`src/rtl/hazard_scoreboard.sv`:
```
// hazard_scoreboard
//   Register-scoreboard hazard unit for the ID stage of the RV32 pipeline.
//   Keeps one down-counter per architectural register holding the number of
//   cycles until its in-flight write commits. Issue is held on RAW hazards
//   (a source still pending) and on WAW hazards (an older write to the same
//   destination would commit after this one). A saturating counter records
//   stalled cycles for performance tracing.
//
// Ports
//   clk, rst_n   clock, asynchronous active-low reset
//   id_valid     ID holds a valid instruction
//   id_rs/id_re  packed source addresses (port i at [i*REG_AW +: REG_AW]) and
//                their read enables
//   id_we/id_rd  destination write enable and address
//   id_lat       result latency, clamped to 1..MAX_LAT
//   flush        kill the ID instruction this cycle
//   stat_clr     synchronous clear of stall_cnt
//   issue/stall  instruction leaves / is held in ID
//   stall_raw/stall_waw  hazard type contributing to stall
//   busy         per-register pending-write flags
//   stall_cnt    saturating count of stalled cycles
module hazard_scoreboard #(
  parameter  int REG_AW  = 5,
  parameter  int NREAD   = 2,
  parameter  int MAX_LAT = 4,
  parameter  int CNT_W   = 32,
  localparam int LW      = $clog2(MAX_LAT + 1),
  localparam int NREG    = 2 ** REG_AW
) (
  input  logic                    clk,
  input  logic                    rst_n,
  input  logic                    id_valid,
  input  logic [NREAD*REG_AW-1:0] id_rs,
  input  logic [NREAD-1:0]        id_re,
  input  logic                    id_we,
  input  logic [REG_AW-1:0]       id_rd,
  input  logic [LW-1:0]           id_lat,
  input  logic                    flush,
  input  logic                    stat_clr,
  output logic                    issue,
  output logic                    stall,
  output logic                    stall_raw,
  output logic                    stall_waw,
  output logic [NREG-1:0]         busy,
  output logic [CNT_W-1:0]        stall_cnt
);

  logic [LW-1:0]    cnt_q [NREG];
  logic [LW-1:0]    cnt_d [NREG];
  logic [CNT_W-1:0] stall_cnt_q, stall_cnt_d;

  logic [LW-1:0]     eff_lat;
  logic              raw, waw;
  logic [REG_AW-1:0] rs;

  // Latency clamp: 0 behaves as a single-cycle result, anything above the
  // deepest pipe behaves as MAX_LAT.
  always_comb begin
    // NOTE: every always_comb output gets a default first so no path leaves it
    // unassigned; otherwise synthesis infers a latch.
    eff_lat = id_lat;
    if (id_lat == '0)                 eff_lat = LW'(1);
    else if (id_lat > LW'(MAX_LAT))   eff_lat = LW'(MAX_LAT);
  end

  // Hazard detection uses pre-update counters, so an instruction never
  // stalls on its own destination.
  always_comb begin
    raw = 1'b0;
    rs  = '0;
    for (int i = 0; i < NREAD; i++) begin
      rs = id_rs[i*REG_AW +: REG_AW];
      if (id_re[i] && (rs != '0) && (cnt_q[rs] != '0)) raw = 1'b1;
    end
    // A pending write that commits no later than ours is harmless.
    waw = id_we && (id_rd != '0) && (cnt_q[id_rd] > eff_lat);
  end

  assign stall_raw = id_valid && !flush && raw;
  assign stall_waw = id_valid && !flush && waw;
  assign stall     = stall_raw || stall_waw;
  assign issue     = id_valid && !flush && !stall;

  always_comb begin
    for (int r = 0; r < NREG; r++) begin
      cnt_d[r] = (cnt_q[r] != '0) ? cnt_q[r] - LW'(1) : '0;
    end
    // The load of the issuing destination overrides its decrement.
    if (issue && id_we && (id_rd != '0)) cnt_d[id_rd] = eff_lat;
    // x0 is never tracked; its flop is held at zero and optimises away.
    cnt_d[0] = '0;
  end

  always_comb begin
    stall_cnt_d = stall_cnt_q;
    if (stat_clr)                            stall_cnt_d = '0;
    else if (stall && (stall_cnt_q != '1))   stall_cnt_d = stall_cnt_q + CNT_W'(1);
  end

  always_ff @(posedge clk or negedge rst_n) begin
    if (!rst_n) begin
      // NOTE: the counter array is reset on purpose, unlike a data memory:
      // reset must drop every pending write so nothing stalls after release.
      for (int r = 0; r < NREG; r++) cnt_q[r] <= '0;
      stall_cnt_q <= '0;
    end else begin
      // NOTE: state flops use non-blocking assignment so every flop samples
      // the pre-edge values regardless of statement order.
      for (int r = 0; r < NREG; r++) cnt_q[r] <= cnt_d[r];
      stall_cnt_q <= stall_cnt_d;
    end
  end

  always_comb begin
    for (int r = 0; r < NREG; r++) busy[r] = (cnt_q[r] != '0);
    busy[0] = 1'b0;
  end

  assign stall_cnt = stall_cnt_q;

endmodule

```
`config.mk`:
```
export PLATFORM = ihp-sg13g2
export DESIGN_NAME = hazard_scoreboard
export DESIGN_NICKNAME = d
export VERILOG_FILES = /design/src/rtl/hazard_scoreboard.sv
export SDC_FILE = /design/constraint.sdc
export NUM_CORES = 1
export LEC_CHECK = 0
export ABC_AREA = 0
export BUFFER_PORTS_ARGS = -buffer_cell sg13g2_buf_2
export CAP_MARGIN = 0
export CORE_MARGIN = 25
export CORE_UTILIZATION = 60
export CTS_CLUSTER_DIAMETER = 50
export DETAILED_ROUTE_END_ITERATION = 10
export PLACE_DENSITY = 0.83
export SLEW_MARGIN = 20
export SYNTH_ARGS = -nofsm -noshare
export SYNTH_HDL_FRONTEND = slang
export SYNTH_SLANG_ARGS = --single-unit
```
`constraint.sdc`:
```
create_clock -name clk -period 3.37 [get_ports clk]
set_input_delay 0.1685 -clock clk [delete_from_list [all_inputs] [get_ports clk]]
set_output_delay 0.1685 -clock clk [all_outputs]
set_load 0.02 [all_outputs]
```
==> results of run 1 <==
power breakdown:
part           internal, mW  total, mW  switching (mW)
clock                  1.41       1.98           0.572
sequential             2.02       2.03         0.00670
combinational        0.0816      0.229           0.147
total                  3.51       4.23           0.725
cell families (layout without fill, tap and decap cells):
| group | count (synthesis) | after routing | synth area share |
|---|---|---|---|
| AND/OR/NAND/NOR | 431 | 431 | 0.258 |
| AO/OA/AOI/OAI | 177 | 177 | 0.105 |
| buffers and inverters | 171 | 270 | 0.110 |
| multiplexers | 129 | 129 | 0.157 |
| flip-flops | 125 | 125 | 0.369 |
| other | 1 | 1 | 0.000438 |
layer usage:
layer	routed length, um	vias to the layer above	GRT usage
Metal5	145	-	0.000587
Metal4	2370	20	0.00480
Metal3	16800	383	0.166
Metal2	18400	3760	0.255
Metal1	-	3926	-
cell type report:
cell class	count	area (sq um)	share of cell area
multi-input cells	737	8620	0.480
flip-flops and latches	125	6120	0.341
clock buffers	49	1500	0.0838
repair buffers	174	1440	0.0799
inverters	44	252	0.0140
clock inverters	3	16.3	0.000909
tie cells	1	7.26	0.000404
synth_stat cells (all sizes together) (29+ instances only):
library cell and number:
buf 127, a21oi 30, nand2b 40, mux2 116, o21ai 112, dfrbpq 125
nand3 34, nor2 95, nand2 62, nor4 29, nor3 36, inv 44
flip-flops by register name, indices dropped and copies added (netlist names):
signal     flops
cnt_q         93
stall_cnt     32
worst paths after layout:
path                       startpoint            end
min in group clk             stat_clr  stall_cnt[18]
min reg2reg                 cnt_q[83]      cnt_q[83]
max in group asynchronous       rst_n      cnt_q[46]
max reg2reg                 cnt_q[33]      cnt_q[40]
max                         cnt_q[33]          issue
min                             rst_n   stall_cnt[9]
stage by stage:
stage                     std cells  power [mW]   util  hold WS [ps]
after floorplan                1034        2.21      -           266
after global placement         1081        2.26  0.611           301
after detailed placement       1081        2.26  0.611           303
after CTS                      1133        4.23  0.667          31.7
after global routing           1133        4.33  0.667          25.4
final                          1133        4.23  0.667          48.1
critical path, cell delays in order, from the launching register on:
cell and delay, ps:
dfrbpq_1 220, nor3_1 490, a21oi_1 160, and3_1 130, nor4_2 120, a221oi_1 190, or2_1 200, a22oi_1 410
buf_1 270, buf_1 180, and2_1 120, buf_2 100
==> impl_metrics.yaml, run 1 <==
job:
  maxCapViolations: 0
clock_tree:
  clk_latency_ps: 370
  h-tree-depth: 5
  cts_max_path_buffers: 3
  cts_buffers: 49
  clock_sinks: 125
  postCtsSetupBuffers: 0
  cts_root_buffer: "buf_8"
  cts.clk_slew.worst_paths_ps: 20
  postCtsResizedCells: 0
  cts_tree: "done"
  cts_hold_buf: 0
synthesis:
  synth_top_cell_by_area: "dfrbpq_1"
  syn-mean-instance-area_sq_um: 16.0
  syn-cell-area_sq_um: 16600
  synth_top_area_frac: 0.369
  ys_seq_area_frac: 0.369
  yosys_most_used_dff: "dfrbpq_1"
  synth_cell_type_count: 37
  yosysWarnings: 1
  synth-seq-cells: 125
  synth.area.top_cells: "dfrbpq_1 37%, mux2_1 13%, o21ai_1 6.1%"
  synthCells: 1034
  synth_nets: 1060
power:
  p_per_area_nw_per_um2: 236
  ir_drop_uv: 3570
  p_leak_nw: 681
floorplan:
  num_rows: 43
  die_h_um: 216
  initial_core_util: 0.616
  dieArea_sq_um: 46700
  well_tap_count: 0
  core_area_sq_um: 26900
  die_x_um: 216
  io_pins: 94
layout:
  num-fill-cells: 1285
  insertedDiodeCount: 0
  finalNetCount: 1158
  area_growth_pct: 8.33
  drive_above_1_share: 0.155
  final_cell_mix: "125 x dfrbpq_1, 116 x mux2_1, 112 x o21ai_1"
  layout_commonest_cell: "dfrbpq_1"
  finish.instance_area_sq_um: 18000
sta:
  worst_pin_slew_ps: 584
  fin_setup_tns_ps: 0
  drv_fanout: 1
  min_period_ps: 3150
  setup_slack_ps: 222
  fin_crit_sh: 0.934
  setup-violations-final: 0
  hold_viol_final: 0
  slew_violations: 0
  fmax_mhz: 318
  skew_ps: 11.3
  slew_headroom: 0.767
  rsz0062_at_grt: "false"
status:
  outcome: "complete, but fails checks"
  violations: "max-fanout violations"
route:
  drt-total-wl_um: 37700
  wl_per_cell_um: 33.3
  vias: 8089
  viasPerCell: 7.14
  first_pass_iters: 5
  first_iter_violations: 664
  route.detailed.drc: 0
  ant_nets: 0
critical_path:
  path_class: "register to primary output"
  r2r_cells: 10
  critPathArrivalTime_ps: 2980
  required_ps: 3200
  start_kind: "register"
  end_kind: "primary output"
  r2r_slack_ps: 590
  path_max_fanout: 8
placement:
  dp_slack_ps: 582
  dpl_cell_area_sq_um: 16400
  port_buffers: 92
  hpwl_um: 28200
  gp_congestion: 0.579
global_route:
  gr-total-overflow: 0
  grt_use_total: 0.104
  antenna_found_initial: 0
  grt_max_degree: 17
  grt_pass1_wl_um: 57100
  grt_pass1_vias: 7982
min_path:
  hold_class: "input port to asynchronous set/reset pin"
(Power assumes the default switching activity.)
==> run 2: changes to the inputs <==
Settings changed: BUFFER_PORTS_ARGS -buffer_cell sg13g2_buf_2 to unset, DONT_BUFFER_PORTS set to 1, PLACE_DENSITY 0.83 to 0.79.
==> run 2 against run 1 <==
Net effect:
- register-to-register slack better by 150 ps
- the run still ends with max-fanout violations unresolved
- clock power hardly changed
- critical path type is now register to register
- highest routed layer unchanged
- combinational power is 12% lower
- first-iteration DRC count is 1.7% higher
- global-route usage is 0.33 points lower
- via count is 3.5% lower
- final cell count is 8.9% lower
- maximum frequency is 20% higher
- final area is 3.8% lower
- non-clock buffer count is 101 lower
- sequential power hardly changed
- worst setup slack better by 520 ps
- largest cell class unchanged
==> impl_metrics.yaml, run 2 (synthesis results as in run 1) <==
layout:
  finish.instance_area_sq_um: 17300
  area_growth_pct: 4.18
  final_cell_mix: "125 x dfrbpq_1, 116 x mux2_1, 112 x o21ai_1"
  largest_register: "cnt_q"
  largest_reg_flops: 93
  finalNetCount: 1057
  finalNonFillerCells: 1032
  insertedDiodeCount: 0
  drive_above_1_share: 0.0785
  layout_commonest_cell: "dfrbpq_1"
floorplan:
  dieArea_sq_um: 46700
  well_tap_count: 0
  initial_core_util: 0.616
  io_pins: 94
  num_rows: 43
  die_x_um: 216
  die_h_um: 216
  core_area_sq_um: 26900
job:
  maxCapViolations: 0
sta:
  min_period_ps: 2630
  setup-violations-final: 0
  skew_ps: 16.7
  hold_viol_final: 0
  fin_crit_sh: 0.780
  worst_pin_slew_ps: 772
  rsz0062_at_grt: "false"
  drv_fanout: 4
  worst_hold_slack_ps: 7.38
  slew_violations: 0
  fmax_mhz: 381
  slew_headroom: 0.692
  fin_setup_tns_ps: 0
power:
  p_leak_nw: 715
  ir_drop_uv: 3820
  p_per_area_nw_per_um2: 245
status:
  outcome: "complete, but fails checks"
  violations: "max-fanout violations"
clock_tree:
  postCtsResizedCells: 0
  cts_root_buffer: "buf_8"
  cts_max_path_buffers: 3
  cts_buffers: 49
  cts_tree: "done"
  cts.clk_slew.worst_paths_ps: 20
  clk_latency_ps: 380
  postCtsSetupBuffers: 0
  clock_sinks: 125
  h-tree-depth: 5
critical_path:
  start_kind: "register"
  required_ps: 3610
  critPathArrivalTime_ps: 2870
  end_kind: "register"
  path_class: "register to register"
  cpMostUsedCell: "buf_1"
  slowest_delay_ps: 360
  cp_cell_sequence: "nor3_1 > mux4_1 > nor3_1 > nor4_2 > a221oi_1 > or2_1 > a22oi_1 > buf_1 > buf_1 > buf_1 > buf_1 > o21ai_1 > a21oi_1"
  cpMaxStageDelayCell: "nor3_1"
  path_max_fanout: 8
route:
  first_iter_violations: 675
  viasPerCell: 7.56
  first_pass_iters: 5
  ant_nets: 0
  drt-total-wl_um: 39000
  vias: 7807
  route.detailed.drc: 0
  wl_per_cell_um: 37.8
global_route:
  gr-total-overflow: 0
  grt_pass1_wl_um: 54600
  grt_use_total: 0.101
  gr-usage-metal4: 0.00489
  metal3_usage: 0.161
  busiest_layer: "Metal2"
  antenna_found_initial: 0
  grt_max_degree: 88
  grt_util_metal2: 0.246
  grt_pass1_vias: 7447
placement:
  hpwl_um: 26200
  gp_congestion: 0.511
  port_buffers: 0
  dpl_cell_area_sq_um: 15300
  dp.cells: 943
min_path:
  hold_class: "input port to register"
==> run 2: metal layers <==
layer | routed length [um] | share of wire | vias to the layer above
Metal2 | 18500 | 0.47 | 3705
Metal4 | 2260 | 0.058 | 14
Metal5 | 157 | 0.0040 | -
Metal1 | - | - | 3719
Metal3 | 18100 | 0.46 | 369
==> run 2: area by class of cell <==
class | instances | area, sq um
repair buffers | 73 | 748
inverters | 44 | 252
clock buffers | 49 | 1500
clock inverters | 3 | 16.3
flip-flops and latches | 125 | 6120
tie cells | 1 | 7.26
multi-input cells | 737 | 8620
fillers | 1313 | 9650
==> run 2: metrics by stage <==
| stage | worst slack (ps) | util | power [mW] |
|---|---|---|---|
| 6_report | 742 | 0.642 | 4.22 |
| 5_1_grt | 598 | 0.642 | 4.32 |
| 4_1_cts | 780 | 0.627 | 4.19 |
| 3_5_place_dp | 791 | 0.567 | 2.19 |
| 3_3_place_gp | 889 | 0.567 | 2.18 |
| 2_1_floorplan | 1550 | - | 2.21 |
==> run 2: repair_timing <==
item / in CTS / in global routing
endpoints found under the setup margin: 0 / 0
hold buffers: 6 / 18
hold endpoints to repair: 79 / 6
==> run 2: worst max-delay path: cells and delay by family, from the launching register on <==
kind                   cells  cell delay (ps)
flip-flops                 1              210
AO/OA/AOI/OAI              4              560
buffers and inverters      4              760
AND/OR/NAND/NOR            4              680
multiplexers               1              280
==> run 2: path summary, 6_finish.rpt <==
path                                 from      endpoint  cells after the start  slack, ps
worst max-delay path             cnt_q[9]  stall_cnt[6]                     13        740
worst min-delay path             id_rd[1]     cnt_q[90]                      2          7
worst max register to register   cnt_q[9]  stall_cnt[6]                     13        740
worst min register to register  cnt_q[71]     cnt_q[71]                      2        310
max in group asynchronous           rst_n  stall_cnt[9]                      4       2230
min in group asynchronous           rst_n      cnt_q[9]                      1        280
==> run 2: power by group <==
part | switching (mW) | internal (mW)
clock network | 0.588 | 1.41
registers | 0.00712 | 2.02
logic | 0.123 | 0.0783
total | 0.717 | 3.51
==> run 3: changes to the inputs <==
Settings changed: ABC_AREA 0 to 1.
Clock period 3.37 ns to 2.6 ns, I/O delays scaled along.
==> run 3 against run 2 <==
Net effect:
- via count increased by 5.1%
- the flow still finishes with violations (max-fanout violations)
- critical path depth grew 5
- non-clock buffer count up 80
- flip-flop and latch count unchanged
- largest cell class unchanged
==> impl_metrics.yaml, run 3 <==
synthesis:
  synth_comb_area_leader: "simple AND/OR/NAND/NOR gates"
  synth_cell_type_count: 25
  synth_compound_area_frac: 0.187
  yosys_most_used_dff: "dfrbpq_1"
  synth_nets: 1058
  synth_top_cell_by_area: "dfrbpq_1"
  synth.area.mux_share: 0
  syn-cell-area_sq_um: 13700
  synth.area.top_cells: "dfrbpq_1 45%, o21ai_1 11%, nand2_1 8.9%"
  ys_seq_area_frac: 0.446
  synth-seq-cells: 125
  synth_xor_area_frac: 0.00846
  yosysWarnings: 1
  synth_top_area_frac: 0.446
  synth.most_common_cell: "nand2_1"
  synthCells: 1032
  synth_simple_gate_area_frac: 0.274
  synth.top_cells.by_count: "169 x nand2_1, 166 x o21ai_1, 125 x dfrbpq_1, 124 x inv_1, 111 x nand3_1"
  syn-mean-instance-area_sq_um: 13.3
route:
  vias: 8208
  viasPerCell: 6.98
  wl_metal2_um: 16800
  first_pass_iters: 5
  route.detailed.drc: 0
  first_iter_violations: 709
  dr_wl_metal3_um: 15100
  ant_nets: 0
  wl_per_cell_um: 29.9
  metal4_wirelength_um: 3140
  drt-total-wl_um: 35100
floorplan:
  die_x_um: 201
  well_tap_count: 0
  num_rows: 39
  die_h_um: 201
  io_pins: 94
  core_area_sq_um: 22200
  dieArea_sq_um: 40500
  initial_core_util: 0.618
global_route:
  antenna_found_initial: 0
  metal3_usage: 0.168
  grt_pass1_wl_um: 50400
  gr-total-overflow: 0
  gr-usage-metal4: 0.00520
  grt_pass1_vias: 7257
  grt_util_metal2: 0.278
  grt_use_total: 0.110
  grt_max_degree: 75
  busiest_layer: "Metal2"
sta:
  min_period_ps: 2530
  worst_hold_slack_ps: 38.5
  drv_fanout: 1
  setup-violations-final: 0
  hold_viol_final: 0
  slew_headroom: 0.853
  slew_violations: 0
  rsz0062_at_grt: "true"
  setup_slack_ps: 74.5
  fmax_mhz: 396
  fin_crit_sh: 0.971
  worst_pin_slew_ps: 369
  skew_ps: 9.25
min_path:
  hold_class: "input port to register"
  hold_depth: 3
  hold_end: "cnt_q[89]"
  holdCritStartpoint: "id_rd[2]"
placement:
  port_buffers: 0
  dp_slack_ps: -116
  hpwl_um: 24000
  gp_congestion: 0.522
layout:
  multi_input_area_sq_um: 6570
  final-seq-area_sq_um: 6130
  area_growth_pct: 18.4
  insertedDiodeCount: 0
  largest_register: "cnt_q"
  final_cell_mix: "166 x o21ai_1, 139 x nand2_1, 132 x buf_1"
  finalNetCount: 1201
  layout_commonest_cell: "o21ai_1"
  largest_reg_flops: 93
  drive_above_1_share: 0.0918
  final_util: 0.731
  num-fill-cells: 1036
status:
  violations: "max-fanout violations"
  outcome: "complete, but fails checks"
power:
  p_leak_nw: 474
  p_per_area_nw_per_um2: 372
  total_power_mw: 6.05
  p_seq_frac: 0.468
  pwr-share-comb: 0.104
  switchingPower_mw: 1.28
  pwr-share-clk: 0.428
  ir_drop_uv: 7500
  internal_power_mw: 4.77
  switching_share: 0.211
clock_tree:
  clk_latency_ps: 370
  cts_root_buffer: "buf_8"
  cts_buffers: 49
  h-tree-depth: 5
  cts.clk_slew.worst_paths_ps: 20
  cts_tree: "done"
  cts_max_path_buffers: 3
  clock_sinks: 125
critical_path:
  path_class: "register to register"
  r2r-end: "stall_cnt[30]"
  path_max_fanout: 4
  required_ps: 2850
  r2r_cells: 18
  end_kind: "register"
  r2r_slack_ps: 70
  r2r-start: "stall_cnt[2]"
  critPathArrivalTime_ps: 2770
  start_kind: "register"
job:
  maxCapViolations: 0
run 3: cell count changes in the layout (fill, tap and decap cells not counted), sizes merged, moves of 54 or more:
cell / before / now
buf: 98 / 198
inv: 47 / 127
mux2: 116 / 0
nand2: 62 / 171
nand3: 34 / 111
o21ai: 112 / 166
run 3: layer usage:
layer	vias to the layer above	share of wire
Metal2	3818	0.48
Metal5	-	0.0021
Metal4	11	0.089
Metal3	463	0.43
Metal1	3916	-
run 3: cell families after synthesis:
| kind of cell | after synthesis |
|---|---|
| DFF | 125 |
| other | 1 |
| and+or+nand+nor | 443 |
| buffers and inverters | 185 |
| xor gates and xnor gates | 8 |
| AOI/OAI and AO/OA | 270 |
run 3: how the worst max path moves through the flow:
| stage | start | end | depth (start not counted) |
|---|---|---|---|
| floorplan | stall_cnt[0] | stall_cnt[10] | 18 |
| global placement | stall_cnt[2] | stall_cnt[18] | 16 |
| CTS | stall_cnt[2] | stall_cnt[9] | 33 |
| detailed placement | stall_cnt[2] | stall_cnt[16] | 16 |
| global route | stall_cnt[2] | stall_cnt[30] | 18 |
| finish | stall_cnt[2] | stall_cnt[30] | 18 |
run 3: power by group through the flow:
| stage | sequential, mW | clock (mW) | combinational, mW |
|---|---|---|---|
| final | 2.83 | 2.59 | 0.629 |
| after global routing | 2.84 | 2.69 | 0.690 |
| after CTS | 2.84 | 2.58 | 0.594 |
| after detailed placement | 2.85 | 0 | 0.558 |
| after global placement | 2.85 | 0 | 0.548 |
| after floorplan | 2.83 | 0 | 0.411 |
run 3: layout make-up:
type	instances	share of cell area
Multi-Input combinational cell	721	0.405
Sequential cell	125	0.377
Inverter	124	0.0415
Clock inverter	3	0.00101
Clock buffer	49	0.0926
Tie cell	1	0.000447
Timing Repair Buffer	153	0.0826
run 3: metrics by stage:
| stage | std cells | setup TNS, ps | instance area [sq um] |
|---|---|---|---|
| 6_report | 1176 | 0 | 16200 |
| 3_3_place_gp | 1061 | 0 | 13900 |
| 3_5_place_dp | 1061 | -2400 | 13900 |
| 5_1_grt | 1176 | -2510 | 16200 |
| 2_1_floorplan | 1032 | 0 | 13700 |
| 4_1_cts | 1143 | 0 | 15700 |
run 3: timing repair:
item	CTS	global route
endpoints found under the setup margin	27	32
endpoints found under the hold margin	102	0
resized for setup	4	58
hold buffers	4	0
setup buffers	26	14
pin swaps	2	8
run 3: critical path, cell delays in order (launching register included):
cell and delay [ps]:
dfrbpq_1 180, nand3_1 140, nor3_2 140, nand4_1 160, nor3_2 140, nand4_1 180
nor3_2 160, nand4_1 170, nor3_2 150, nand4_1 110, buf_2 120, buf_1 110
nor2_1 160, nand2_1 110, nor2_1 110, nor2_1 60, nor3_1 90, nand2_1 70
nand2_1 30
